File: src/rtl/encode8x3_arb.sv
// Sequential 8-to-3 encoder/arbiter: registered one-hot grant plus encoded index, held until ack.
// Define ENCODE8X3_RR_EN for round-robin search from a rotating pointer; otherwise fixed priority (lowest index wins).
module encode8x3_arb #(
    parameter logic [2:0] RESET_PTR = 3'd0
) (
    input  logic       clk,
    input  logic       reset,
    input  logic [7:0] req,
    input  logic       ack,
    output logic [2:0] sel,
    output logic       valid,
    output logic [7:0] grant,
    output logic       busy
);

    typedef enum logic {
        IDLE,
        GRANT
    } state_t;

    state_t     state;
    state_t     next_state;
    logic [2:0] next_sel;
    logic [7:0] next_grant;
    logic [2:0] start;
    logic [2:0] pick;
    logic [2:0] idx;
    logic       found;

`ifdef ENCODE8X3_RR_EN
    logic [2:0] ptr;
    logic [2:0] next_ptr;

    assign start = ptr;

    always_ff @(posedge clk) begin
        if (reset) begin
            ptr <= RESET_PTR;
        end else begin
            ptr <= next_ptr;
        end
    end

    always_comb begin
        next_ptr = ptr;
        if (state == GRANT && ack) begin
            next_ptr = sel + 3'd1;
        end
    end
`else
    logic unused_reset_ptr;

    assign unused_reset_ptr = ^RESET_PTR;
    assign start            = 3'd0;
`endif

    // Walk offsets from farthest to nearest so the nearest requester from start is what remains.
    always_comb begin
        pick  = 3'd0;
        found = 1'b0;
        idx   = 3'd0;
        for (int i = 7; i >= 0; i--) begin
            idx = start + 3'(i);
            if (req[idx]) begin
                pick  = idx;
                found = 1'b1;
            end
        end
    end

    always_ff @(posedge clk) begin
        if (reset) begin
            state <= IDLE;
            sel   <= 3'd0;
            grant <= 8'h00;
        end else begin
            state <= next_state;
            sel   <= next_sel;
            grant <= next_grant;
        end
    end

    always_comb begin
        next_state = state;
        next_sel   = sel;
        next_grant = grant;
        case (state)
            IDLE: begin
                if (found) begin
                    next_state = GRANT;
                    next_sel   = pick;
                    next_grant = 8'h01 << pick;
                end
            end
            GRANT: begin
                if (ack) begin
                    next_state = IDLE;
                    next_grant = 8'h00;
                end
            end
            default: begin
                next_state = IDLE;
                next_grant = 8'h00;
            end
        endcase
    end

    assign valid = (state == GRANT);
    assign busy  = (state == GRANT);

endmodule

File: config.mk
export PLATFORM = ihp-sg13g2
export DESIGN_NAME = encode8x3_arb
export DESIGN_NICKNAME = d
export VERILOG_FILES = /design/src/rtl/encode8x3_arb.sv
export SDC_FILE = /design/constraint.sdc
export NUM_CORES = 1
export LEC_CHECK = 0
export ABC_AREA = 1
export BUFFER_PORTS_ARGS = -buffer_cell sg13g2_buf_2
export CORE_AREA = 20 20 83 86
export CTS_CLUSTER_SIZE = 8
export DETAILED_ROUTE_END_ITERATION = 16
export DIE_AREA = 0 0 103 106
export HOLD_SLACK_MARGIN = 0.03
export PLACE_DENSITY_LB_ADDON = 0.1
export SYNTH_ARGS = -nofsm -noshare
export SYNTH_HDL_FRONTEND = slang
export SYNTH_SLANG_ARGS = --single-unit
File: constraint.sdc
create_clock -name clk -period 1.65 [get_ports clk]
set_clock_uncertainty 0.1 [all_clocks]
set_input_delay 0.4125 -clock clk [delete_from_list [all_inputs] [get_ports clk]]
set_output_delay 0.4125 -clock clk [all_outputs]
set_load 0.01 [all_outputs]
# Yosys cells after proc, flatten, opt, wreduce, memory -nomap -nowiden
# Cells that the tools add are included.
[totals] inputBits=11 regBits=12 wordCells=31
[op_classes] n_shift=1 n_eq_ne=2 bitwise_logic=1 mux=22 n_reduce_logical=2
[ops] cell="3-bit 2-to-1 mux" n=8
[ops] cell="8-bit 2-to-1 mux" n=2
[ops] cell="8-bit one-hot mux with 2 select lines" n=1
[ops] cell="1-bit 2-to-1 mux" n=10
[ops] cell="1-bit by 3-bit left shift with 8-bit output, first input constant" n=1
[ops] cell="2-bit inequality test, second input constant" n=2
[ops] cell="2-bit AND reduction" n=2
[ops] cell="1-bit one-hot mux with 2 select lines" n=1
[ops] cell="1-bit NOT" n=1

# Longest topological paths before layout
# Gate-level depths: netlist (run 1).
[depth] ltp_word=11 ltp_mapped=10 mapped_depth_nobuf=10

# Worst setup path before layout (run 1)
# Ideal clock, no wire load.
[synth_timing] path_type="input port to flip-flop" from="input port req[5]" to="register grant[0]" setup_slack_ns=0.307 stages=7 path_buffers=0 arrival_time_ns=1.117 cell_sequence="nor2_2 > nand3b_1 > o21ai_1 > inv_2 > a21oi_2 > nand2_1 > a21oi_1"
[synth_between] elab_chain_len=9
[synth_rtl] element="start: declaration" line="8" rtl="input logic [7:0] req,"
[synth_rtl] element="3-bit 2-to-1 mux (6 in series)" line="64" rtl="if (req[idx]) begin"
[synth_rtl] element="1-bit by 3-bit left shift with 8-bit output" line="92" rtl="next_grant = 8'h01 << pick;"
[synth_rtl] element="8-bit 2-to-1 mux" line="89" rtl="if (found) begin"
[synth_rtl] element="8-bit one-hot mux with 2 select lines" line="87" rtl="case (state)"
[synth_rtl] element="end signal: assignment" line="79" rtl="grant <= next_grant;"
[synth_rtl] element="end: declaration" line="12" rtl="output logic [7:0] grant,"
# Several ways; a longest one is shown, not always the timed one. The select of a mux whose other input is x is not followed.
# A chain may end at the register's enable or synchronous reset.

# Worst setup path in the final report (run 1)
[layout_timing] from="input port req[5]" to="register grant[4]"
# Same word-level chain as after synthesis.

==> results by group, run 1 <==
Critical path
  • CP max FO: 8
  • Critical Path RT: between 1.5 and 2 ns
  • Critical path's largest stage delay: 0.16 ns
  • FF-to-FF End: grant[4]$_SDFFE_PP0P_
  • CP max stage cell: o21ai_1
  • Critical path origin: req[5]
  • CP arrival: 1.25 ns
  • Reg2reg start: busy$_SDFF_PP0_
  • Cells on worst reg2reg path: 6
  • Startpoint Class: input pin
  • Flop2flop setup slack: between 0.6 and 0.7 ns
  • Crit path cell chain: buf_2, nor2_2, nand3b_1, o21ai_1, inv_2, a21oi_2, nand2_1, a21oi_1
  • Classification of the worst setup path: in -> reg
  • Crit path capture: grant[4]$_SDFFE_PP0P_
  • Crit. End Element: flop

Pwr
  • Peak VDD IR: 0.00496 V
  • Power Dens Cells: around 380 nW/um^2
  • LEAKAGE: roughly 140 nW

Logic synthesis
  • Register area share after synthesis: 50.9%
  • Synth Cell Area: ~1200 sq um
  • Syn avg cell area: roughly 14 sq um
  • Synth cell types: 19
  • #FFs+latches synth: 12
  • Synth Warn #: 1
  • Leading area contributor after synthesis: dfrbpq_1
  • Post-synth top area share: between 50% and 60%
  • Cells after synthesis: about 80
  • Synth top area cells: dfrbpq_1, nand2_1, a21oi_1
  • Most used DFF post-synth: dfrbpq_1

Clock tree
  • Clock-pin transition on the worst setup and hold timing paths: 0.07 ns
  • CTS resizes: 0
  • Setup Buffers After CTS: 0
  • H-tree levels: 1
  • Cts-stage hold buffer count: 0
  • CTS Buf Count: 3
  • Max Buffers Root-to-Sink: 2
  • Worst-skew pair later-pin latency: roughly 0.16 ns
  • Clock Sinks: 12
  • CTS tree: done
  • Root Buffer Master: buf_2

Timing
  • Final setup vio count: 0
  • Final Hold Violating Endpoints: 0
  • F_max: between 700 and 800 MHz
  • Worst-Margin Slew: 0.214 ns
  • Final slew viol count: 0
  • Period minus WS final: between 1 and 1.5 ns
  • Hold Slack: 0.211 ns
  • Final period util: between 70% and 80%
  • Worst rel slew slack: between 90% and 100%
  • Max-fanout violation count: 0
  • Total negative slack: 0 ns
  • RSZ-0062 raised after global routing: false

GRT
  • Number of global-route vias before repair: between 600 and 700
  • Antenna violations before repair: 0
  • Global-route wire length before repair: between 3 and 4 mm
  • GRT Total Usage: between 3 and 4%
  • Largest net degree at the start of global routing: 9
  • Overflow after GRT: 0

Placement
  • IO Port Bufs: 23
  • Placer Congestion: between 0.4 and 0.5
  • Cell Area, Placed: between 1000 and 1500 sq um

Floorplanning
  • Starting Density: a little under a third
  • Die X: ~100 microns
  • Tap cell count: 0
  • Core ar.: around 3800 sq um
  • DIE HEIGHT: 106 microns
  • I/O pin total: 24
  • FP Rows: 16
  • Die ar.: around 11,000 sq um

Routing
  • Remaining antenna violation count: 0
  • Number of vias per cell: 4.89
  • Final WL: between 2 and 2.5 mm
  • DRT Metal2 WL: between 1 and 1.5 mm
  • Routed wl Metal3: 983 microns
  • # DRC: 0
  • DR WL/cell: between 15 and 20 microns
  • Vias: between 500 and 600
  • DRT iter0 DRCs: 27
  • First-pass iteration count of the detailed router: 3
  • Detail Route Metal4 WL: 0 microns

Cells and area
  • # fillers: around 270
  • Nets: 130
  • Commonest non-fill, non-tap cell in the layout: buf_2
  • Antenna diodes: 0
  • Multi-input gate area: 470 sq um
  • Area grow syn2layout: 26.7%
  • Share of layout cells above drive strength 1: 27.4%
  • Seq. cell area: approximately 590 sq um
  • Commonest non-fill, non-tap cells in the layout: buf_2, nand2_1, a21oi_1
  • Final Cell Area: roughly 1500 sq um

Worst hold path
  • HP Class: reg -> reg

Run status
  • Status: finished, final reports clean

Job
  • Max-cap check violation count: 0
## cell type report
class / instances / share of cell area [%]
Clock buffer: 3 / 1.86
Inverter: 11 / 4.59
Multi-Input combinational cell: 54 / 32.1
Sequential cell: 12 / 40.2
Tie cell: 12 / 5.96
Timing Repair Buffer: 25 / 15.3
## Yosys cell counts, types with 2 or more instances
library cell and number:
nand2_1 21, a21oi_1 13, dfrbpq_1 12, inv_1 9, o21ai_1 4, buf_1 3
nor2_1 3, nand3_1 2, nand4_1 2, nor2_2 2, nor2b_1 2
## routing by layer
metal | part of all wire [%] | up-vias | global-route usage, %
Metal5 | 0 | - | 0
Metal4 | 0 | 0 | 0
Metal3 | 44 | 0 | 5.07
Metal2 | 56 | 242 | 8.18
Metal1 | - | 330 | -
## registers in the layout, indices dropped and copies added, names as in the netlist
name / count
grant: 8
sel: 3
busy: 1
## logic make-up (layout without fill, tap and decap cells)
| kind of cell | Yosys count | in the layout | share of synthesized area [%] |
|---|---|---|---|
| other | 1 | 12 | 0.629 |
| and+or+nand+nor | 35 | 35 | 25.0 |
| buffers and inverters | 14 | 39 | 7.70 |
| AOI/OAI and AO/OA | 19 | 19 | 15.7 |
| DFF | 12 | 12 | 50.9 |
## worst max-delay path: cells and delay by family
family | cells | cell delay, ns
buffers and inverters | 2 | 0.15
AOI/OAI and AO/OA | 3 | 0.40
and+or+nand+nor | 3 | 0.28
## metrics by stage
step	cells	setup slack [ns]	total power, W	utilization, %
finish	117	0.341	0.000560	38.8
floorplan	92	0.307	0.000449	-
detailed placement	114	0.168	0.000477	38.0
CTS	117	0.340	0.000566	38.8
global placement	114	0.174	0.000476	38.0
global route	117	0.229	0.000583	38.8
## where the power goes
part | internal, W | switching, W
combinational | 0.0000250 | 0.0000356
clock | 0.0000364 | 0.0000550
sequential | 0.000403 | 0.00000492
total | 0.000464 | 0.0000955
## worst min-delay path by stage
stage	startpoint	slack (ns)	end	cells past startpoint
final	grant[3]$_SDFFE_PP0P_	0.21	grant[3]$_SDFFE_PP0P_	2
after global routing	grant[6]$_SDFFE_PP0P_	0.24	grant[6]$_SDFFE_PP0P_	2
after CTS	grant[7]$_SDFFE_PP0P_	0.22	grant[7]$_SDFFE_PP0P_	2
after detailed placement	grant[7]$_SDFFE_PP0P_	0.20	grant[7]$_SDFFE_PP0P_	2
after global placement	grant[1]$_SDFFE_PP0P_	0.20	grant[1]$_SDFFE_PP0P_	2
after floorplan	grant[2]$_SDFFE_PP0P_	0.20	grant[2]$_SDFFE_PP0P_	2
(Power assumes the default switching activity.)
==> inputs of run 2 (changes only) <==
Clock period 1.65 ns to 1.28 ns, I/O delays scaled along.
==> results by group, run 2 (synthesized netlist as in run 1, its figures left out) <==
GRT
  • Largest net degree at the start of global routing: 9 (unchanged)
  • GRT Total Usage: 3.28% (+0.077 points)
  • Overflow after GRT: 0 (unchanged)
  • Global-route wire length before repair: 3.79 mm (+2.4%)
  • Antenna violations before repair: 0 (unchanged)
  • Number of global-route vias before repair: 664 (+10%)

Cells and area
  • Final core occ: 41.6% (+2.9 points)
  • Antenna diodes: 0 (unchanged)
  • Commonest non-fill, non-tap cells in the layout: buf_2, nand2_1, buf_1
  • Reg with most FFs: grant
  • Commonest non-fill, non-tap cell in the layout: buf_2
  • Nets: 145 (+12%)
  • Max reg flops: 8 (unchanged)
  • Share of layout cells above drive strength 1: 24.2% (-3.1 points)
  • Area grow syn2layout: 36.2%

Worst hold path
  • HP Class: in -> reg

Floorplanning
  • I/O pin total: 24 (unchanged)
  • Core ar.: 3770 sq um (unchanged)
  • FP Rows: 16 (unchanged)
  • Starting Density: 30.6% (unchanged)
  • DIE HEIGHT: 106 microns (unchanged)
  • Die ar.: 10,900 sq um (unchanged)
  • Tap cell count: 0 (unchanged)
  • Die X: 103 microns (unchanged)

Timing
  • F_max: around 850 MHz
  • Period minus WS final: 1.18 ns
  • Final setup vio count: 0 (unchanged)
  • Final Hold Violating Endpoints: 0 (unchanged)
  • Final period util: 92.4%
  • Final slew viol count: 0 (unchanged)
  • Worst rel slew slack: 91.8% (+0.36 points)
  • Max-fanout violation count: 0 (unchanged)
  • RSZ-0062 raised after global routing: false
  • Setup ws final: 0.0973 ns (-0.243 ns)
  • Worst-Margin Slew: 0.205 ns (-0.00914 ns)

Routing
  • DRT iter0 DRCs: 23 (-15%)
  • First-pass iteration count of the detailed router: 2 (-1)
  • Number of vias per cell: 4.54 (-7.2%)
  • DR WL/cell: 18.0 microns (-5.7%)
  • Routed wl Metal3: 996 microns (+1.3%)
  • DRT Metal2 WL: 1.38 mm (+10%)
  • Remaining antenna violation count: 0 (unchanged)
  • Final WL: 2.38 mm (+6.3%)
  • Vias: 599 (+4.7%)
  • # DRC: 0 (unchanged)
  • Detail Route Metal4 WL: 0 microns (unchanged)

Clock tree
  • Worst-skew pair later-pin latency: 0.17 ns (about the same)
  • CTS resizes: 0 (unchanged)
  • Setup Buffers After CTS: 0 (unchanged)
  • CTS tree: done
  • CTS Buf Count: 3 (unchanged)
  • Cts-stage hold buffer count: 0 (unchanged)
  • Clock Sinks: 12 (unchanged)
  • Root Buffer Master: buf_2
  • Max Buffers Root-to-Sink: 2 (unchanged)
  • H-tree levels: 1 (unchanged)
  • Clock-pin transition on the worst setup and hold timing paths: 0.07 ns (about the same)

Run status
  • Status: finished, final reports clean

Pwr
  • Clk pwr share: 16.4% (about the same)
  • Peak VDD IR: 0.00291 V (-41%)
  • Sw Pwr: 0.000128 W (+34%)
  • Cell-internal power: 0.000605 W (+30%)
  • Power Dens Cells: 467 nW/um^2 (+22%)
  • Sequential Power Share: 71.7% (-1.1 points)
  • Gate power share: 11.9% (+1.1 points)
  • LEAKAGE: 139 nW (-4.3%)
  • Switch share: 17.5% (+0.46 points)

Job
  • Max-cap check violation count: 0 (unchanged)

Critical path
  • Top cell family by delay on the critical path: simple AND/OR/NAND/NOR gates
  • CP max stage cell: nor2_1
  • Classification of the worst setup path: in -> reg
  • CP arrival: 1.12 ns (-0.13 ns)
  • Startpoint Class: input pin
  • Critical path's largest stage delay: 0.18 ns (+0.02 ns)
  • Bufs and invs on worst path: 2 (unchanged)
  • Critical Path RT: 1.22 ns (-0.37 ns)
  • CP max FO: 5 (-3)
  • Crit path cell chain: buf_2, nor2_2, nor2b_2, buf_1, nand2_1, nor2_1, nand4_1, a21oi_1
  • Crit. End Element: flop

Placement
  • Detailed placer's ending HPWL: between 2 and 2.5 mm
  • IO Port Bufs: 23 (unchanged)
  • Placer Congestion: 0.497 (+0.32%)
  • DP Worst Slack: -0.0847 ns (-0.253 ns)
run 2: changes by cell type in the layout (fill, tap and decap cells not counted), sizes merged:
cell and change:
buf +15
run 2: final timing paths:
kind	depth (start not counted)	slack (ns)	end	from
worst max-delay path	8	0.1	grant[5]$_SDFFE_PP0P_	req[3]
worst min-delay path	2	0.18	sel[2]$_SDFFE_PP0P_	reset
worst max register to register	6	0.28	grant[0]$_SDFFE_PP0P_	busy$_SDFF_PP0_
worst min register to register	2	0.21	grant[5]$_SDFFE_PP0P_	grant[5]$_SDFFE_PP0P_
run 2: stage by stage:
| step | TNS [ns] | area, sq um | hold slack [ns] | std cells | power [W] |
|---|---|---|---|---|---|
| global placement | -0.313 | 1540 | 0.196 | 129 | 0.000623 |
| finish | 0 | 1570 | 0.182 | 132 | 0.000733 |
| CTS | 0 | 1570 | 0.177 | 132 | 0.000739 |
| global route | 0 | 1570 | 0.168 | 132 | 0.000762 |
| floorplan | 0 | 1230 | 0.204 | 92 | 0.000579 |
| detailed placement | -0.546 | 1540 | 0.198 | 129 | 0.000623 |
run 2: power groups by stage:
stage | combinational, W | clock [W] | sequential [W]
4_1_cts | 0.0000885 | 0.000126 | 0.000525
2_1_floorplan | 0.0000421 | 0 | 0.000537
3_3_place_gp | 0.0000877 | 0 | 0.000535
6_report | 0.0000874 | 0.000120 | 0.000526
3_5_place_dp | 0.0000880 | 0 | 0.000535
5_1_grt | 0.0000999 | 0.000137 | 0.000525
run 2: area by class of cell:
class                   count  area (sq um)
multi-input cells          54           470
flip-flops and latches     12           588
inverters                  11          67.1
repair buffers             40           332
tie cells                  12          87.1
fillers                   267          2200
clock buffers               3          27.2
run 2: per-layer routing:
| layer | global-route usage, % | vias to the layer above | share of wire [%] |
|---|---|---|---|
| Metal5 | 0 | - | 0 |
| Metal4 | 0 | 0 | 0 |
| Metal3 | 5.17 | 0 | 42 |
| Metal2 | 8.41 | 242 | 58 |
| Metal1 | - | 357 | - |
==> inputs of run 3 (changes only) <==
Settings changed: ABC_CLOCK_PERIOD_IN_PS set to 1280, REMOVE_ABC_BUFFERS set to 1.
==> results by group, run 3 (synthesized netlist as in run 1, its figures left out) <==
Placement
  • DP Worst Slack: -0.0837 ns (+0.00106 ns)
  • Detailed placer's ending HPWL: 2.00 mm (-2.0%)
  • Cell Area, Placed: 1550 sq um (+0.47%)
  • IO Port Bufs: 23 (unchanged)
  • Placer Congestion: 0.493 (-0.70%)

Floorplanning
  • Tap cell count: 0 (unchanged)
  • Die X: 103 microns (unchanged)
  • FP Rows: 16 (unchanged)
  • Core ar.: 3770 sq um (unchanged)
  • Starting Density: 30.6% (unchanged)
  • DIE HEIGHT: 106 microns (unchanged)
  • Die ar.: 10,900 sq um (unchanged)
  • I/O pin total: 24 (unchanged)

Timing
  • Period minus WS final: 1.13 ns (-0.0538 ns)
  • Worst rel slew slack: 93.7% (+1.8 points)
  • Final period util: 88.2% (-4.2 points)
  • Final setup vio count: 0 (unchanged)
  • Final slew viol count: 0 (unchanged)
  • Max-fanout violation count: 0 (unchanged)
  • Hold Slack: 0.200 ns (+0.0179 ns)
  • Worst-Margin Slew: 0.159 ns (-0.0455 ns)
  • F_max: 886 MHz (+4.8%)
  • RSZ-0062 raised after global routing: false
  • Final Hold Violating Endpoints: 0 (unchanged)
  • Setup ws final: 0.151 ns (+0.0538 ns)

Cells and area
  • Nets: 146 (+0.69%)
  • Commonest non-fill, non-tap cell in the layout: buf_2
  • # fillers: 253 (-5.2%)
  • Reg with most FFs: grant
  • Area grow syn2layout: 37.1%
  • Antenna diodes: 0 (unchanged)
  • Final Cell Area: 1580 sq um (+0.69%)
  • Share of layout cells above drive strength 1: 24.8% (+0.57 points)
  • Final core occ: 41.9% (+0.29 points)
  • Commonest non-fill, non-tap cells in the layout: buf_2, nand2_1, buf_1
  • Max reg flops: 8 (unchanged)

Pwr
  • LEAKAGE: 140 nW (+1.0%)
  • Power Dens Cells: 463 nW/um^2 (-0.77%)
  • Peak VDD IR: 0.00442 V (+52%)

Run status
  • Status: finished, final reports clean

GRT
  • Largest net degree at the start of global routing: 9 (unchanged)
  • Metal4 Usage GRT: 0% (unchanged)
  • Global-route wire length before repair: 3.84 mm (+1.3%)
  • Overflow after GRT: 0 (unchanged)
  • Global route hottest layer: Metal2
  • GR Layer Usage Metal3: 5.13% (-0.033 points)
  • GRT Total Usage: 3.27% (-0.0096 points)
  • Metal2 Track Usage GR: 8.41% (unchanged)
  • Antenna violations before repair: 0 (unchanged)
  • Number of global-route vias before repair: 642 (-3.3%)

Critical path
  • CP arrival: 1.07 ns (-0.05 ns)
  • CP max stage cell: a21oi_2
  • Crit. End Element: flop
  • CP max FO: 8 (+3)
  • Critical path's largest stage delay: 0.14 ns (-0.04 ns)
  • Critical Path RT: 1.22 ns (about the same)
  • Crit path cell chain: buf_2, nor2_2, nor2b_2, inv_1, o21ai_1, inv_2, a21oi_2, nand2_1, a21oi_1
  • Classification of the worst setup path: in -> reg
  • Startpoint Class: input pin

Routing
  • Number of vias per cell: 4.71 (+3.9%)
  • First-pass iteration count of the detailed router: 4 (+2)
  • # DRC: 0 (unchanged)
  • Vias: 627 (+4.7%)
  • Final WL: 2.30 mm (-3.2%)
  • DRT iter0 DRCs: 19 (-17%)
  • Remaining antenna violation count: 0 (unchanged)
  • DR WL/cell: 17.3 microns (-4.0%)

Worst hold path
  • HP Class: in -> reg

Clock tree
  • Worst-skew pair later-pin latency: 0.16 ns (about the same)
  • CTS tree: done
  • Clock Sinks: 12 (unchanged)
  • H-tree levels: 1 (unchanged)
  • Setup Buffers After CTS: 0 (unchanged)
  • Max Buffers Root-to-Sink: 2 (unchanged)
  • CTS Buf Count: 3 (unchanged)
  • Clock-pin transition on the worst setup and hold timing paths: 0.07 ns (about the same)
  • Root Buffer Master: buf_2

Job
  • Max-cap check violation count: 0 (unchanged)
run 3: cell types whose count changed in the layout (fill, tap and decap cells not counted):
cell / previous run / this run
nor2_1: 3 / 2
buf_1: 17 / 18
nor2_2: 2 / 3
run 3: metrics by stage:
stage	instances	TNS [ns]	power, W
floorplan	89	0	0.000576
global placement	130	-0.257	0.000623
detailed placement	130	-0.305	0.000624
CTS	133	0	0.000738
global route	133	0	0.000762
finish	133	0	0.000733
run 3: critical path: cells and delay by family:
family	cells	cell delay [ns]
compound gates	3	0.33
buf+inv	3	0.16
simple gates	3	0.25
run 3: area by class of cell:
type	instances	area, sq um	share of cell area (%)
flip-flops and latches	12	588	37.2
multi-input cells	54	474	29.9
repair buffers	41	339	21.4
tie cells	12	87.1	5.50
inverters	11	67.1	4.24
clock buffers	3	27.2	1.72
run 3: repair_timing:
item	CTS	global route
hold buffers	0	0
gates resized for setup	0	1
setup endpoints to repair	0	1
run 3: path summary, 6_finish.rpt:
kind                              start                     to  slack, ns  depth (start not counted)
hold reg to reg   grant[7]$_SDFFE_PP0P_  grant[7]$_SDFFE_PP0P_       0.21                          2
setup / recovery                 req[3]  grant[1]$_SDFFE_PP0P_       0.15                          9
hold / removal                    reset        busy$_SDFF_PP0_       0.20                          2
setup reg to reg        busy$_SDFF_PP0_  grant[0]$_SDFFE_PP0P_       0.31                          6
run 3: metal layers:
layer / share of wire, % / wire, microns
Metal3: 45 / 1030
Metal4: 1.9 / 44
Metal2: 53 / 1230
Metal5: 0 / 0
run 3: power by group:
part,internal [W],switching (W),total [W]
Sequential,0.000519,0.00000656,0.000526
Clock,0.0000469,0.0000720,0.000119
Combinational,0.0000390,0.0000487,0.0000877
Total,0.000605,0.000127,0.000733
